`src/rtl/fnd_scan_controller_pkg.sv`:
```
// Shared types and constants for the 4-digit FND scan driver.
// Provides the scan state type and the leading-zero blanking helper.
package fnd_pkg;

  localparam int FND_DIGITS       = 4;
  localparam int FND_DIGIT_W      = 2;
  localparam int BCD_W            = 4;
  localparam int BCD_WORD_W       = FND_DIGITS * BCD_W;
  localparam int PRESCALE_DIV_DEF = 100_000;

  typedef enum logic {
    IDLE = 1'b0,
    SCAN = 1'b1
  } scan_state_t;

  // True when digit > 0 and every nibble from digit up to the MSD is zero.
  function automatic logic lz_blanked(input logic [BCD_WORD_W-1:0]  word,
                                      input logic [FND_DIGIT_W-1:0] digit);
    logic all_zero;
    all_zero = 1'b1;
    for (int d = 0; d < FND_DIGITS; d++) begin
      if (d >= int'(digit)) begin
        all_zero = all_zero & (word[d*BCD_W +: BCD_W] == '0);
      end
    end
    return (digit != '0) && all_zero;
  endfunction

endpackage

```
`src/rtl/fnd_scan_controller_if.sv`:
```
// Control/data bundle between the scan controller and its host/decoder side.
// The controller uses the slave modport; the host side uses master.
interface fnd_scan_if;
  import fnd_pkg::*;

  logic                   i_Enable;
  logic                   i_Load;
  logic [BCD_WORD_W-1:0]  i_Bcd;
  logic                   i_BlankLZ;
  logic                   o_En;
  logic [FND_DIGIT_W-1:0] o_DigitSelect;
  logic [BCD_W-1:0]       o_Value;
  logic                   o_FrameTick;
  logic                   o_Pending;

  modport master (
    output i_Enable, i_Load, i_Bcd, i_BlankLZ,
    input  o_En, o_DigitSelect, o_Value, o_FrameTick, o_Pending
  );

  modport slave (
    input  i_Enable, i_Load, i_Bcd, i_BlankLZ,
    output o_En, o_DigitSelect, o_Value, o_FrameTick, o_Pending
  );

endinterface

```
`src/rtl/fnd_scan_controller_tick_gen.sv`:
```
// Slot prescaler: counts 0..DIV-1 while enabled and pulses o_tick on the last count.
// A clear forces the count back to zero and suppresses the tick.
module fnd_tick_gen #(
  parameter int DIV = 4
) (
  input  logic i_clk,
  input  logic i_reset,
  input  logic i_en,
  input  logic i_clr,
  output logic o_tick
);

  localparam int CNT_W = (DIV > 2) ? $clog2(DIV) : 1;
  localparam logic [CNT_W-1:0] CNT_MAX = CNT_W'(DIV - 1);

  logic [CNT_W-1:0] cnt_q, cnt_d;

  always_ff @(posedge i_clk or posedge i_reset) begin
    if (i_reset) begin
      cnt_q <= '0;
    end else begin
      cnt_q <= cnt_d;
    end
  end

  always_comb begin
    cnt_d = cnt_q;
    if (i_clr) begin
      cnt_d = '0;
    end else if (i_en) begin
      cnt_d = (cnt_q == CNT_MAX) ? '0 : cnt_q + 1'b1;
    end
  end

  assign o_tick = i_en && !i_clr && (cnt_q == CNT_MAX);

endmodule

```
`src/rtl/fnd_scan_controller.sv`:
```
// 4-digit FND scan driver with frame-aligned double-buffered loads and leading-zero blanking.
//   state | meaning
//   IDLE  | display off, slot counters held at 0, pending word copied straight to active
//   SCAN  | stepping digit0..3 one slot each, pending word applied at frame boundary
module fnd_scan_controller
  import fnd_pkg::*;
#(
  parameter int PRESCALE_DIV = PRESCALE_DIV_DEF
) (
  input logic         i_clk,
  input logic         i_reset,
  fnd_scan_if.slave   bus
);

  scan_state_t            state_q, state_d;
  logic [FND_DIGIT_W-1:0] digit_q, digit_d;
  logic [BCD_WORD_W-1:0]  pend_buf_q, pend_buf_d;
  logic [BCD_WORD_W-1:0]  active_q, active_d;
  logic                   pending_q, pending_d;
  logic                   en_q, en_d;
  logic [FND_DIGIT_W-1:0] sel_q, sel_d;
  logic [BCD_W-1:0]       val_q, val_d;
  logic                   ftick_q, ftick_d;

  logic scan_run;
  logic tick;
  logic frame_bnd;
  logic xfer;

  // Dropping i_Enable stops the scan on that very edge, so gate everything with it.
  assign scan_run  = (state_q == SCAN) && bus.i_Enable;
  assign frame_bnd = tick && (digit_q == FND_DIGIT_W'(FND_DIGITS - 1));
  assign xfer      = pending_q && (frame_bnd || (state_q == IDLE));

  fnd_tick_gen #(
    .DIV (PRESCALE_DIV)
  ) u_tick_gen (
    .i_clk   (i_clk),
    .i_reset (i_reset),
    .i_en    (scan_run),
    .i_clr   (!scan_run),
    .o_tick  (tick)
  );

  always_ff @(posedge i_clk or posedge i_reset) begin
    if (i_reset) begin
      state_q    <= IDLE;
      digit_q    <= '0;
      pend_buf_q <= '0;
      active_q   <= '0;
      pending_q  <= 1'b0;
      en_q       <= 1'b0;
      sel_q      <= '0;
      val_q      <= '0;
      ftick_q    <= 1'b0;
    end else begin
      state_q    <= state_d;
      digit_q    <= digit_d;
      pend_buf_q <= pend_buf_d;
      active_q   <= active_d;
      pending_q  <= pending_d;
      en_q       <= en_d;
      sel_q      <= sel_d;
      val_q      <= val_d;
      ftick_q    <= ftick_d;
    end
  end

  always_comb begin
    state_d    = state_q;
    digit_d    = '0;
    pend_buf_d = pend_buf_q;
    active_d   = active_q;
    pending_d  = pending_q;
    en_d       = 1'b0;
    sel_d      = '0;
    val_d      = '0;
    ftick_d    = frame_bnd;

    case (state_q)
      IDLE:    if (bus.i_Enable)  state_d = SCAN;
      SCAN:    if (!bus.i_Enable) state_d = IDLE;
      default: state_d = IDLE;
    endcase

    if (scan_run) begin
      digit_d = tick ? digit_q + 1'b1 : digit_q;
    end

    // A load coinciding with a transfer keeps the flag set: active takes the old word.
    if (xfer) begin
      active_d  = pend_buf_q;
      pending_d = 1'b0;
    end
    if (bus.i_Load) begin
      pend_buf_d = bus.i_Bcd;
      pending_d  = 1'b1;
    end

    if (scan_run) begin
      sel_d = digit_q;
      val_d = active_q[int'(digit_q)*BCD_W +: BCD_W];
      en_d  = !(bus.i_BlankLZ && lz_blanked(active_q, digit_q));
    end
  end

  assign bus.o_En          = en_q;
  assign bus.o_DigitSelect = sel_q;
  assign bus.o_Value       = val_q;
  assign bus.o_FrameTick   = ftick_q;
  assign bus.o_Pending     = pending_q;

endmodule

```
`src/flat_wrapper.sv`:
```
// flat-port wrapper written by rule: the top's interface ports become plain ports
module fnd_scan_controller_flat import fnd_pkg::*;
#(
  parameter int PRESCALE_DIV = PRESCALE_DIV_DEF
)
  (i_clk, i_reset, bus_i_Enable, bus_i_Load, bus_i_Bcd, bus_i_BlankLZ, bus_o_En, bus_o_DigitSelect, bus_o_Value, bus_o_FrameTick, bus_o_Pending);
  fnd_scan_if bus_i ();
  input logic i_clk;
  input logic i_reset;
  input wire logic [$bits(bus_i.i_Enable)-1:0] bus_i_Enable;
  input wire logic [$bits(bus_i.i_Load)-1:0] bus_i_Load;
  input wire logic [$bits(bus_i.i_Bcd)-1:0] bus_i_Bcd;
  input wire logic [$bits(bus_i.i_BlankLZ)-1:0] bus_i_BlankLZ;
  output wire logic [$bits(bus_i.o_En)-1:0] bus_o_En;
  output wire logic [$bits(bus_i.o_DigitSelect)-1:0] bus_o_DigitSelect;
  output wire logic [$bits(bus_i.o_Value)-1:0] bus_o_Value;
  output wire logic [$bits(bus_i.o_FrameTick)-1:0] bus_o_FrameTick;
  output wire logic [$bits(bus_i.o_Pending)-1:0] bus_o_Pending;
  assign bus_i.i_Enable = bus_i_Enable;
  assign bus_i.i_Load = bus_i_Load;
  assign bus_i.i_Bcd = bus_i_Bcd;
  assign bus_i.i_BlankLZ = bus_i_BlankLZ;
  assign bus_o_En = bus_i.o_En;
  assign bus_o_DigitSelect = bus_i.o_DigitSelect;
  assign bus_o_Value = bus_i.o_Value;
  assign bus_o_FrameTick = bus_i.o_FrameTick;
  assign bus_o_Pending = bus_i.o_Pending;
  fnd_scan_controller #(.PRESCALE_DIV(PRESCALE_DIV)) u_core (.i_clk(i_clk), .i_reset(i_reset), .bus(bus_i));
endmodule
```
`config.mk`:
```
export PLATFORM = asap7
export DESIGN_NAME = fnd_scan_controller_flat
export DESIGN_NICKNAME = d
export VERILOG_FILES = /design/src/rtl/fnd_scan_controller_pkg.sv /design/src/rtl/fnd_scan_controller_if.sv /design/src/rtl/fnd_scan_controller_tick_gen.sv /design/src/rtl/fnd_scan_controller.sv /design/src/flat_wrapper.sv
export SDC_FILE = /design/constraint.sdc
export NUM_CORES = 1
export LEC_CHECK = 0
export BUFFER_PORTS_ARGS = -buffer_cell BUFx2_ASAP7_75t_R
export CAP_MARGIN = 20
export CORE_ASPECT_RATIO = 1.2
export CORE_UTILIZATION = 64
export CORNER = BC
export DETAILED_ROUTE_END_ITERATION = 10
export PLACE_DENSITY = 0.9
export RECOVER_POWER = 50
export SLEW_MARGIN = 20
export SYNTH_ARGS = -nofsm -noshare
export SYNTH_HDL_FRONTEND = slang
export SYNTH_HIERARCHICAL = 1
export SYNTH_MINIMUM_KEEP_SIZE = 0
export SYNTH_SLANG_ARGS = --single-unit
export TNS_END_PERCENT = 20
```
`constraint.sdc`:
```
# times in ps, capacitances in fF
create_clock -name i_clk -period 830 [get_ports i_clk]
set_clock_uncertainty 15 [all_clocks]
set_input_delay 83 -clock i_clk [delete_from_list [all_inputs] [get_ports i_clk]]
set_output_delay 83 -clock i_clk [all_outputs]
set_load 1 [all_outputs]
```
==> flow_metrics.env, run 1 <==
export IMPL_grt_overflow=0
export IMPL_num_vias=2894
export IMPL_antenna_left=0
export IMPL_slew_headroom_pct=40.0
export IMPL_power_density_nw_per_um2=4040
export IMPL_path_common_cell="OR5x1"
export IMPL_critPathMaxFanout=17
export IMPL_whs_endpoint="u_core/state_q$_DFF_PP0_"
export IMPL_synth_async_sr_flop_share_pct=100
export IMPL_min_from="bus_i_Enable"
export IMPL_core_rowCount=33
export IMPL_grt_max_degree=45
export IMPL_fin_cells=451
export IMPL_hold_viol_final=0
export IMPL_grt_total_usage_pct=9.00
export IMPL_finalSetupViolCount=0
export IMPL_routed_wl_m3_um=409
export IMPL_rr_endpoint="u_core/active_q[14]$_DFFE_PP0P_"
export IMPL_ys_top_cells_by_area="DFFASRHQNx1, AND3x1, NAND2x1"
export IMPL_yosys_register_bits=61
export IMPL_ctsResizeCount=0
export IMPL_grt_pass1_vias=2725
export IMPL_slowest_delay_ps=62
export IMPL_clockBufferDepth=2
export IMPL_synth_common_cells="DFFASRHQNx1, INVx1, AND3x1, NAND2x1, OA21x2"
export IMPL_viasPerCell=6.42
export IMPL_p_leak_nw=22.9
export IMPL_wl_per_cell_um=1.59
export IMPL_core_area_sq_um=67.8
export IMPL_totalWireLength_um=719
export IMPL_hp_class="input pin to register"
export IMPL_start_util_pct=66.3
export IMPL_route_detailed_drc=0
export IMPL_antennaDiodeCount=0
export IMPL_fin_ws_ps=480
export IMPL_gp_congestion=0.578
export IMPL_synth_warnings=34
export IMPL_clock_sinks=61
export IMPL_numPortBuffers=29
export IMPL_htree_levels=3
export IMPL_synth_cell_types=31
export IMPL_status="finished, final reports clean"
export IMPL_cp_start_kind="register"
export IMPL_peakVddDrop_mv=0.942
export IMPL_ios=30
export IMPL_endpoint_kind="register"
export IMPL_cp_required_ps=844
export IMPL_num_nets_final=401
export IMPL_cts_root_buf="BUFx2"
export IMPL_clk_pin_slew_ps=22
export IMPL_insertion_delay_ps=44
export IMPL_cts_tree="built"
export IMPL_die_x_um=9.65
export IMPL_dpl_cell_count=435
export IMPL_dp_slack_ps=478
export IMPL_period_share_pct=42.1
export IMPL_crit_type="register to register"
export IMPL_drv_slew=0
export IMPL_fmax_mhz=2860
export IMPL_seq_area_frac_synth_pct=51.4
export IMPL_grt_pass1_wl_um=1210
export IMPL_netlist_instances=294
export IMPL_die_area_sq_um=108
export IMPL_holdPathStages=1
export IMPL_cts_made_buffers=9
export IMPL_die_h_um=11.2
export IMPL_synth_ff_type="DFFASRHQNx1"
export IMPL_area_growth_pct=15.5
export IMPL_avgSynthCellArea_sq_um=0.153
export IMPL_cts_setup_buffers=0
export IMPL_drt_iter0_markers=30
export IMPL_maxCapViolations=0
export IMPL_ff2ff_setup_slack_ps=480
export IMPL_r2r_cells=7
export IMPL_drt_pass1_iterations=4
export IMPL_tightest_slew_ps=192
export IMPL_synth_most_common_cell="DFFASRHQNx1"
export IMPL_timing_rr_start="u_core/u_tick_gen/cnt_q[0]$_DFFE_PP0P_"
export IMPL_whs_ps=23.3
export IMPL_drive_gt1_share_pct=26.8
export IMPL_hpwl_um=558
export IMPL_synth_top_area_share_pct=51.4
export IMPL_postCtsHoldBufs=0
export IMPL_yosysTopAreaCell="DFFASRHQNx1"
export IMPL_worstPathArrival_ps=364
export IMPL_wl_m4_um=64
export IMPL_layout_min_cycle_time_ps=350
export IMPL_crit_slowest_cell="DFFASRHQNx1"
export IMPL_cp_cell_sequence="OR5x1 > OR5x1 > NOR3x1 > AND3x1 > AO21x1 > NAND2x2 > AOI21x1"
export IMPL_synth_area_sq_um=45.0
export IMPL_fin_setup_tns_ps=0
export IMPL_m2_length_um=223
export IMPL_grt_setup_unrepaired="false"
## worst max-delay path: cells and delay by family, from the launching register on
| family | cells | cell delay (ps) |
|---|---|---|
| AO/OA/AOI/OAI | 2 | 67 |
| flip-flops | 1 | 62 |
| AND/OR/NAND/NOR | 5 | 184 |
## stage by stage
step / area (sq um) / total power, W / util [%]
finish: 51.9 / 0.000210 / 76.6
global route: 51.9 / 0.000216 / 76.6
CTS: 51.9 / 0.000210 / 76.6
detailed placement: 50.3 / 0.000129 / 74.1
global placement: 50.3 / 0.000128 / 74.1
floorplan: 47.5 / 0.000124 / -
## placed cells by master (no fill, tap or decap), drive strengths merged
cell type	count
INV	41
OR3	11
AO31	3
XNOR2	2
DFFASRHQN	61
NOR3	2
AND2	4
AOI21	18
AO221	1
TIEHI	61
NOR2	7
OAI21	5
AND4	3
OA211	9
BUF	44
AND5	3
OA21	23
XOR2	5
OR4	13
OR5	4
NAND2	28
AND3	30
OR2	3
AO21	4
## logic make-up (layout without fill, tap and decap cells)
logic type             count (synthesis)  count (layout)  synth area share (%)
AO/OA/AOI/OAI                         63              63                  16.2
XOR/XNOR                               7               7                  2.50
buffers and inverters                 53              85                  6.97
flip-flops                            61              61                  51.4
other                                  2              61                 0.195
AND/OR/NAND/NOR                      108             108                  22.7
## report_power, final
| group | switching (W) | internal (W) | total, W | leakage [nW] |
|---|---|---|---|---|
| Sequential | 0.00000755 | 0.0000906 | 0.0000982 | 6.91 |
| Combinational | 0.0000161 | 0.0000122 | 0.0000283 | 14.7 |
| Clock | 0.0000393 | 0.0000440 | 0.0000833 | 1.29 |
| Total | 0.0000629 | 0.000147 | 0.000210 | 22.9 |
## area by class of cell
type                    instances  area (sq um)
flip-flops and latches         61          23.1
multi-input cells             178          18.6
fillers                       339          15.9
tie cells                      61          2.67
repair buffers                 30          2.19
well taps                      66          1.92
inverters                      39          1.72
clock buffers                  14          1.55
clock inverters                 2         0.146
## state kept, by name, summed over array words and instances, names as in the netlist
signal	count
u_core/digit_q	2
u_core/bus.o_FrameTick	1
u_core/active_q	16
u_core/bus.o_DigitSelect	2
u_core/state_q	1
u_core/u_tick_gen/cnt_q	17
u_core/bus.o_Pending	1
u_core/bus.o_En	1
u_core/bus.o_Value	4
u_core/pend_buf_q	16
## worst max-delay path by stage
stage	from	endpoint	cells past startpoint	slack, ps
floorplan	u_core/u_tick_gen/cnt_q[0]$_DFFE_PP0P_	u_core/active_q[6]$_DFFE_PP0P_	11	542
global placement	bus_i_Enable	u_core/active_q[0]$_DFFE_PP0P_	7	481
detailed placement	bus_i_Enable	u_core/active_q[0]$_DFFE_PP0P_	7	478
CTS	u_core/u_tick_gen/cnt_q[0]$_DFFE_PP0P_	u_core/active_q[1]$_DFFE_PP0P_	7	486
global route	u_core/u_tick_gen/cnt_q[0]$_DFFE_PP0P_	u_core/active_q[14]$_DFFE_PP0P_	7	473
finish	u_core/u_tick_gen/cnt_q[0]$_DFFE_PP0P_	u_core/active_q[14]$_DFFE_PP0P_	7	480
## routing by layer
metal | share of wire (%) | GRT usage, %
M7 | 0 | 0
M6 | 0 | 0
M5 | 2.8 | 3.43
M4 | 8.9 | 2.97
M3 | 57 | 20.0
M2 | 31 | 17.4
Power figures use the tool's default switching activity.
==> run 2, diff against run 1 <==
- ABC_AREA: not set -> 1
- CORE_UTILIZATION: 64 -> 60
- PLACE_DENSITY: 0.9 -> 0.86
- clock period: 830 -> 325 ps (I/O delays scaled with it)
==> flow_metrics.env, run 2 <==
export IMPL_grt_setup_unrepaired="false"
export IMPL_cp_start_kind="register"
export IMPL_grt_pass1_wl_um=1400
export IMPL_die_x_um=10.2
export IMPL_final_common_cell="BUFx2"
export IMPL_layout_common_cells="BUFx2, DFFASRHQNx1, TIEHIx1"
export IMPL_slowest_delay_ps=58
export IMPL_post_route_util_pct=74.3
export IMPL_ios=30
export IMPL_num_vias=3150
export IMPL_totalWireLength_um=807
export IMPL_synth_common_cells="DFFASRHQNx1, OAI21x1, INVx1"
export IMPL_largest_reg_flops=17
export IMPL_hp_class="input pin to register"
export IMPL_insertion_delay_ps=45
export IMPL_drt_pass1_iterations=3
export IMPL_netlist_instances=336
export IMPL_avgSynthCellArea_sq_um=0.146
export IMPL_yosysTopAreaCell="DFFASRHQNx1"
export IMPL_htree_levels=3
export IMPL_drv_slew=0
export IMPL_clockBufferDepth=2
export IMPL_yosys_register_bits=61
export IMPL_synth_ff_type="DFFASRHQNx1"
export IMPL_synth_top_area_share_pct=47.2
export IMPL_tightest_slew_ps=150
export IMPL_cts_tree="built"
export IMPL_numPortBuffers=29
export IMPL_hold_viol_final=0
export IMPL_viasPerCell=5.84
export IMPL_power_density_nw_per_um2=9650
export IMPL_core_rowCount=36
export IMPL_die_h_um=11.9
export IMPL_internal_power_w=0.000391
export IMPL_regMostFlops="u_core/u_tick_gen/cnt_q"
export IMPL_area_growth_pct=21.1
export IMPL_path_common_cell="INVx1"
export IMPL_synth_most_common_cell="DFFASRHQNx1"
export IMPL_maxCapViolations=0
export IMPL_fillers=373
export IMPL_cts_made_buffers=9
export IMPL_drt_iter0_markers=62
export IMPL_sw_frac_of_total_pct=31.5
export IMPL_start_util_pct=61.4
export IMPL_timing_rr_start="u_core/state_q$_DFF_PP0_"
export IMPL_top_regs="u_core/u_tick_gen/cnt_q (17), u_core/active_q (16), u_core/pend_buf_q (16)"
export IMPL_layout_min_cycle_time_ps=261
export IMPL_seq_power_share_pct=40.6
export IMPL_grt_max_degree=45
export IMPL_ctsResizeCount=0
export IMPL_antenna_left=0
export IMPL_drive_gt1_share_pct=26.3
export IMPL_worstSetupStartpoint="u_core/state_q$_DFF_PP0_"
export IMPL_grt_total_usage_pct=9.16
export IMPL_gp_congestion=0.567
export IMPL_endpoint_kind="register"
export IMPL_whs_ps=3.51
export IMPL_finalSetupViolCount=0
export IMPL_fin_setup_tns_ps=0
export IMPL_seq_area_frac_synth_pct=47.2
export IMPL_die_area_sq_um=122
export IMPL_synth_cell_types=30
export IMPL_grt_pass1_vias=3201
export IMPL_p_switching_w=0.000180
export IMPL_cp_cell_sequence="NOR2x1 > INVx1 > BUFx3 > INVx1 > OAI21x1 > AOI21x1"
export IMPL_comb_power_share_pct=18.5
export IMPL_cp_required_ps=341
export IMPL_antennaDiodeCount=0
export IMPL_min_from="bus_i_BlankLZ"
export IMPL_critPathMaxFanout=11
export IMPL_period_share_pct=80.2
export IMPL_crit_slowest_cell="DFFASRHQNx1"
export IMPL_route_detailed_drc=0
export IMPL_peakVddDrop_mv=1.97
export IMPL_synth_area_sq_um=49.0
export IMPL_fmax_mhz=3830
export IMPL_slew_headroom_pct=53.2
export IMPL_clk_pin_slew_ps=23
export IMPL_path_buf_inv=3
export IMPL_core_area_sq_um=79.8
export IMPL_grt_overflow=0
export IMPL_wl_per_cell_um=1.50
export IMPL_cp_top_family="buffers and inverters"
export IMPL_clock_sinks=61
export IMPL_pwr_share_clk_pct=40.9
export IMPL_synth_warnings=34
export IMPL_cts_root_buf="BUFx2"
export IMPL_ys_top_cells_by_area="DFFASRHQNx1, OAI21x1, NOR2x1"
export IMPL_worstPathArrival_ps=276
export IMPL_p_leak_nw=24.9
export IMPL_hpwl_um=594
export IMPL_num_nets_final=483
export IMPL_crit_type="register to register"
export IMPL_synth_async_sr_flop_share_pct=100
export IMPL_status="finished, final reports clean"
==> run 2: cell types whose count changed after synthesis, moves of 13 or more <==
cell / before / now
AND3x1: 27 / 10
OA21x2: 23 / 7
NOR2x1: 6 / 45
AO21x1: 4 / 25
OR4x1: 13 / 0
OAI21x1: 5 / 48
==> run 2: final timing paths <==
check / depth (start not counted) / end / slack [ps]
max in group asynchronous: 4 / u_core/digit_q[0]$_DFFE_PP0P_ / 233
min in group asynchronous: 3 / u_core/u_tick_gen/cnt_q[5]$_DFFE_PP0P_ / 7
min reg2reg: 1 / u_core/active_q[1]$_DFFE_PP0P_ / 21
max reg2reg: 6 / u_core/u_tick_gen/cnt_q[15]$_DFFE_PP0P_ / 64
max: 6 / u_core/u_tick_gen/cnt_q[15]$_DFFE_PP0P_ / 64
min: 6 / u_core/bus.o_En$_DFF_PP0_ / 4
==> run 2: repair_timing <==
action,4_1_cts,5_1_grt
setup buffers,0,0
hold buffers,36,0
hold endpoints to repair,37,0
==> run 2: cell families after synthesis <==
family,synth area share [%]
compound gates,20.2
xor+xnor,1.01
buf+inv,7.71
flops,47.2
other cells,0.179
simple gates,23.6
==> run 2: routing by layer <==
layer	GRT usage [%]	wire length (um)
M7	0	0
M6	0	0
M5	3.06	25
M4	2.89	62
M3	20.3	450
M2	18.3	268
==> run 2: worst min-delay path: stages <==
cell	delay, ps
BUFx2	11
NAND2x1	5
NOR2x1	6
NAND2x1	7
OAI21x1	8
NAND2x1	7
==> run 2: layout make-up <==
type,count,area [sq um],share of cell area [%]
clock inverter,1,0.0875,0.148
timing repair buffer,71,5.25,8.85
sequential,61,23.1,39.0
inverter,50,2.30,3.89
tap,72,2.10,3.54
tie,61,2.67,4.50
clock buffer,15,1.78,3.00
multi-input combinational,208,22.0,37.1
==> run 2: through the flow <==
stage | total power [W] | instances | setup WS, ps | area (sq um)
final | 0.000572 | 539 | 64.2 | 59.3
after global routing | 0.000586 | 539 | 54.8 | 59.3
after CTS | 0.000570 | 539 | 65.7 | 59.3
after detailed placement | 0.000334 | 487 | 69.8 | 54.8
after global placement | 0.000331 | 487 | 73.8 | 54.8
after floorplan | 0.000320 | 395 | 58.7 | 51.5
==> run 2: power groups by stage <==
| stage | clock network [W] | registers [W] | logic [W] |
|---|---|---|---|
| after global placement | 0 | 0.000238 | 0.0000939 |
| after floorplan | 0 | 0.000237 | 0.0000830 |
| after global routing | 0.000241 | 0.000233 | 0.000112 |
| final | 0.000234 | 0.000232 | 0.000106 |
| after detailed placement | 0 | 0.000238 | 0.0000955 |
| after CTS | 0.000234 | 0.000232 | 0.000105 |
==> run 3, diff against run 2 <==
- clock period: 325 -> 260 ps (I/O delays scaled with it)
==> flow_metrics.env, run 3 (synthesis gave the netlist of run 2 again) <==
export IMPL_grt_pass1_vias=3151
export IMPL_cts_tree="built"
export IMPL_ff2ff_setup_slack_ps=10
export IMPL_wl_per_cell_um=1.51
export IMPL_grt_total_usage_pct=9.58
export IMPL_finalSetupViolCount=0
export IMPL_cp_start_kind="register"
export IMPL_whs_ps=6.05
export IMPL_cts_made_buffers=9
export IMPL_num_nets_final=510
export IMPL_m3_usage_pct=20.6
export IMPL_start_util_pct=61.4
export IMPL_p_leak_nw=26.6
export IMPL_cp_cell_sequence="NOR2x2 > NAND2x2 > INVx4 > NAND3x2 > NOR3x1 > NAND2x2 > NOR2x2 > OAI21x1 > BUFx4f > OAI21x1"
export IMPL_largest_reg_flops=17
export IMPL_hp_class="input pin to register"
export IMPL_fmax_mhz=4000
export IMPL_crit_slowest_cell="DFFASRHQNx1"
export IMPL_status="finished, final reports clean"
export IMPL_gp_congestion=0.548
export IMPL_groute_layer_m2_usage_pct=21.2
export IMPL_route_detailed_drc=0
export IMPL_grt_setup_unrepaired="false"
export IMPL_grt_max_degree=45
export IMPL_die_x_um=10.2
export IMPL_fin_cells=566
export IMPL_die_h_um=11.9
export IMPL_top_regs="u_core/u_tick_gen/cnt_q (17), u_core/active_q (16), u_core/pend_buf_q (16)"
export IMPL_slew_headroom_pct=52.1
export IMPL_power_density_nw_per_um2=11300
export IMPL_die_area_sq_um=122
export IMPL_num_vias=3348
export IMPL_tightest_slew_ps=153
export IMPL_core_rowCount=36
export IMPL_drive_gt1_share_pct=30.6
export IMPL_hpwl_um=606
export IMPL_final_common_cell="BUFx2"
export IMPL_maxCapViolations=0
export IMPL_peakVddDrop_mv=3.16
export IMPL_layout_min_cycle_time_ps=250
export IMPL_drv_slew=0
export IMPL_core_area_sq_um=79.8
export IMPL_endpoint_kind="register"
export IMPL_antennaDiodeCount=0
export IMPL_cts_root_buf="BUFx2"
export IMPL_insertion_delay_ps=47
export IMPL_dpl_cell_count=493
export IMPL_ios=30
export IMPL_antenna_left=0
export IMPL_regMostFlops="u_core/u_tick_gen/cnt_q"
export IMPL_drt_pass1_iterations=3
export IMPL_grt_overflow=0
export IMPL_worstPathArrival_ps=276
export IMPL_clockBufferDepth=2
export IMPL_area_growth_pct=25.4
export IMPL_htree_levels=3
export IMPL_path_buf_inv=2
export IMPL_drt_iter0_markers=75
export IMPL_fillers=387
export IMPL_grt_m4_usage_pct=2.55
export IMPL_grt_pass1_wl_um=1460
export IMPL_hold_viol_final=0
export IMPL_cp_top_family="simple AND/OR/NAND/NOR gates"
export IMPL_totalWireLength_um=854
export IMPL_viasPerCell=5.92
export IMPL_layout_common_cells="BUFx2, DFFASRHQNx1, TIEHIx1"
export IMPL_post_route_util_pct=77.0
export IMPL_crit_type="register to register"
export IMPL_critPathMaxFanout=16
export IMPL_fin_setup_tns_ps=0
export IMPL_slowest_delay_ps=57
export IMPL_busiest_layer="M2"
export IMPL_period_share_pct=96.1
export IMPL_clock_sinks=61
export IMPL_cp_required_ps=286
export IMPL_clk_pin_slew_ps=26
export IMPL_numPortBuffers=29
==> run 3: changes by cell type in the layout (fill, tap and decap cells not counted), sizes merged <==
| cell | before | now |
|---|---|---|
| CKINVDC | 0 | 1 |
| BUF | 86 | 109 |
| INV | 51 | 54 |
==> run 3: worst register-to-register path, stage by stage (launching register included) <==
cell and delay [ps]:
DFFASRHQNx1 57, NOR2x2 23, NAND2x2 25, INVx4 9, NAND3x2 11, NOR3x1 21
NAND2x2 20, NOR2x2 10, OAI21x1 12, BUFx4f 23, OAI21x1 19
==> run 3: area by class of cell <==
cell class / instances / area (sq um) / area share, %
flip-flops and latches: 61 / 23.1 / 37.7
multi-input cells: 208 / 22.0 / 35.9
repair buffers: 98 / 7.36 / 12.0
tie cells: 61 / 2.67 / 4.35
inverters: 50 / 2.30 / 3.75
well taps: 72 / 2.10 / 3.42
clock buffers: 11 / 1.12 / 1.83
clock inverters: 5 / 0.685 / 1.12
==> run 3: routing by layer <==
metal | share of wire, % | vias up | routed length [um]
M1 | - | 1309 | -
M2 | 33 | 1841 | 285
M3 | 56 | 178 | 474
M4 | 8.9 | 20 | 76
M5 | 2.0 | 0 | 17
M6 | 0 | 0 | 0
M7 | 0 | - | 0
==> run 3: final timing paths <==
path | start | cells after the start | endpoint
worst min register to register | u_core/pend_buf_q[9]$_DFFE_PP0P_ | 1 | u_core/active_q[9]$_DFFE_PP0P_
max in group asynchronous | i_reset | 5 | u_core/bus.o_Value[0]$_DFF_PP0_
worst max register to register | u_core/u_tick_gen/cnt_q[0]$_DFFE_PP0P_ | 10 | u_core/active_q[15]$_DFFE_PP0P_
worst max-delay path | u_core/u_tick_gen/cnt_q[0]$_DFFE_PP0P_ | 10 | u_core/active_q[15]$_DFFE_PP0P_
worst min-delay path | bus_i_BlankLZ | 7 | u_core/bus.o_En$_DFF_PP0_
min in group asynchronous | i_reset | 4 | u_core/u_tick_gen/cnt_q[9]$_DFFE_PP0P_
==> run 3: what timing repair did <==
item | CTS | global route
gates resized for setup | 0 | 1
hold buffers | 54 | 1
setup buffers | 0 | 2
endpoints found under the hold margin | 83 | 1
setup endpoints to repair | 0 | 13
==> run 3: power breakdown <==
part	total, W	switching, W	internal [W]
Combinational	0.000145	0.0000830	0.0000615
Clock	0.000260	0.000147	0.000113
Sequential	0.000290	0.0000181	0.000272
==> run 3: stage by stage <==
stage               setup slack (ps)  total power [W]  instance area (sq um)
floorplan                       3.66         0.000400                   51.6
global placement                15.9         0.000416                   55.4
detailed placement              11.7         0.000419                   55.4
CTS                             7.14         0.000692                   61.2
global route                   0.592         0.000716                   61.4
finish                          10.0         0.000695                   61.4
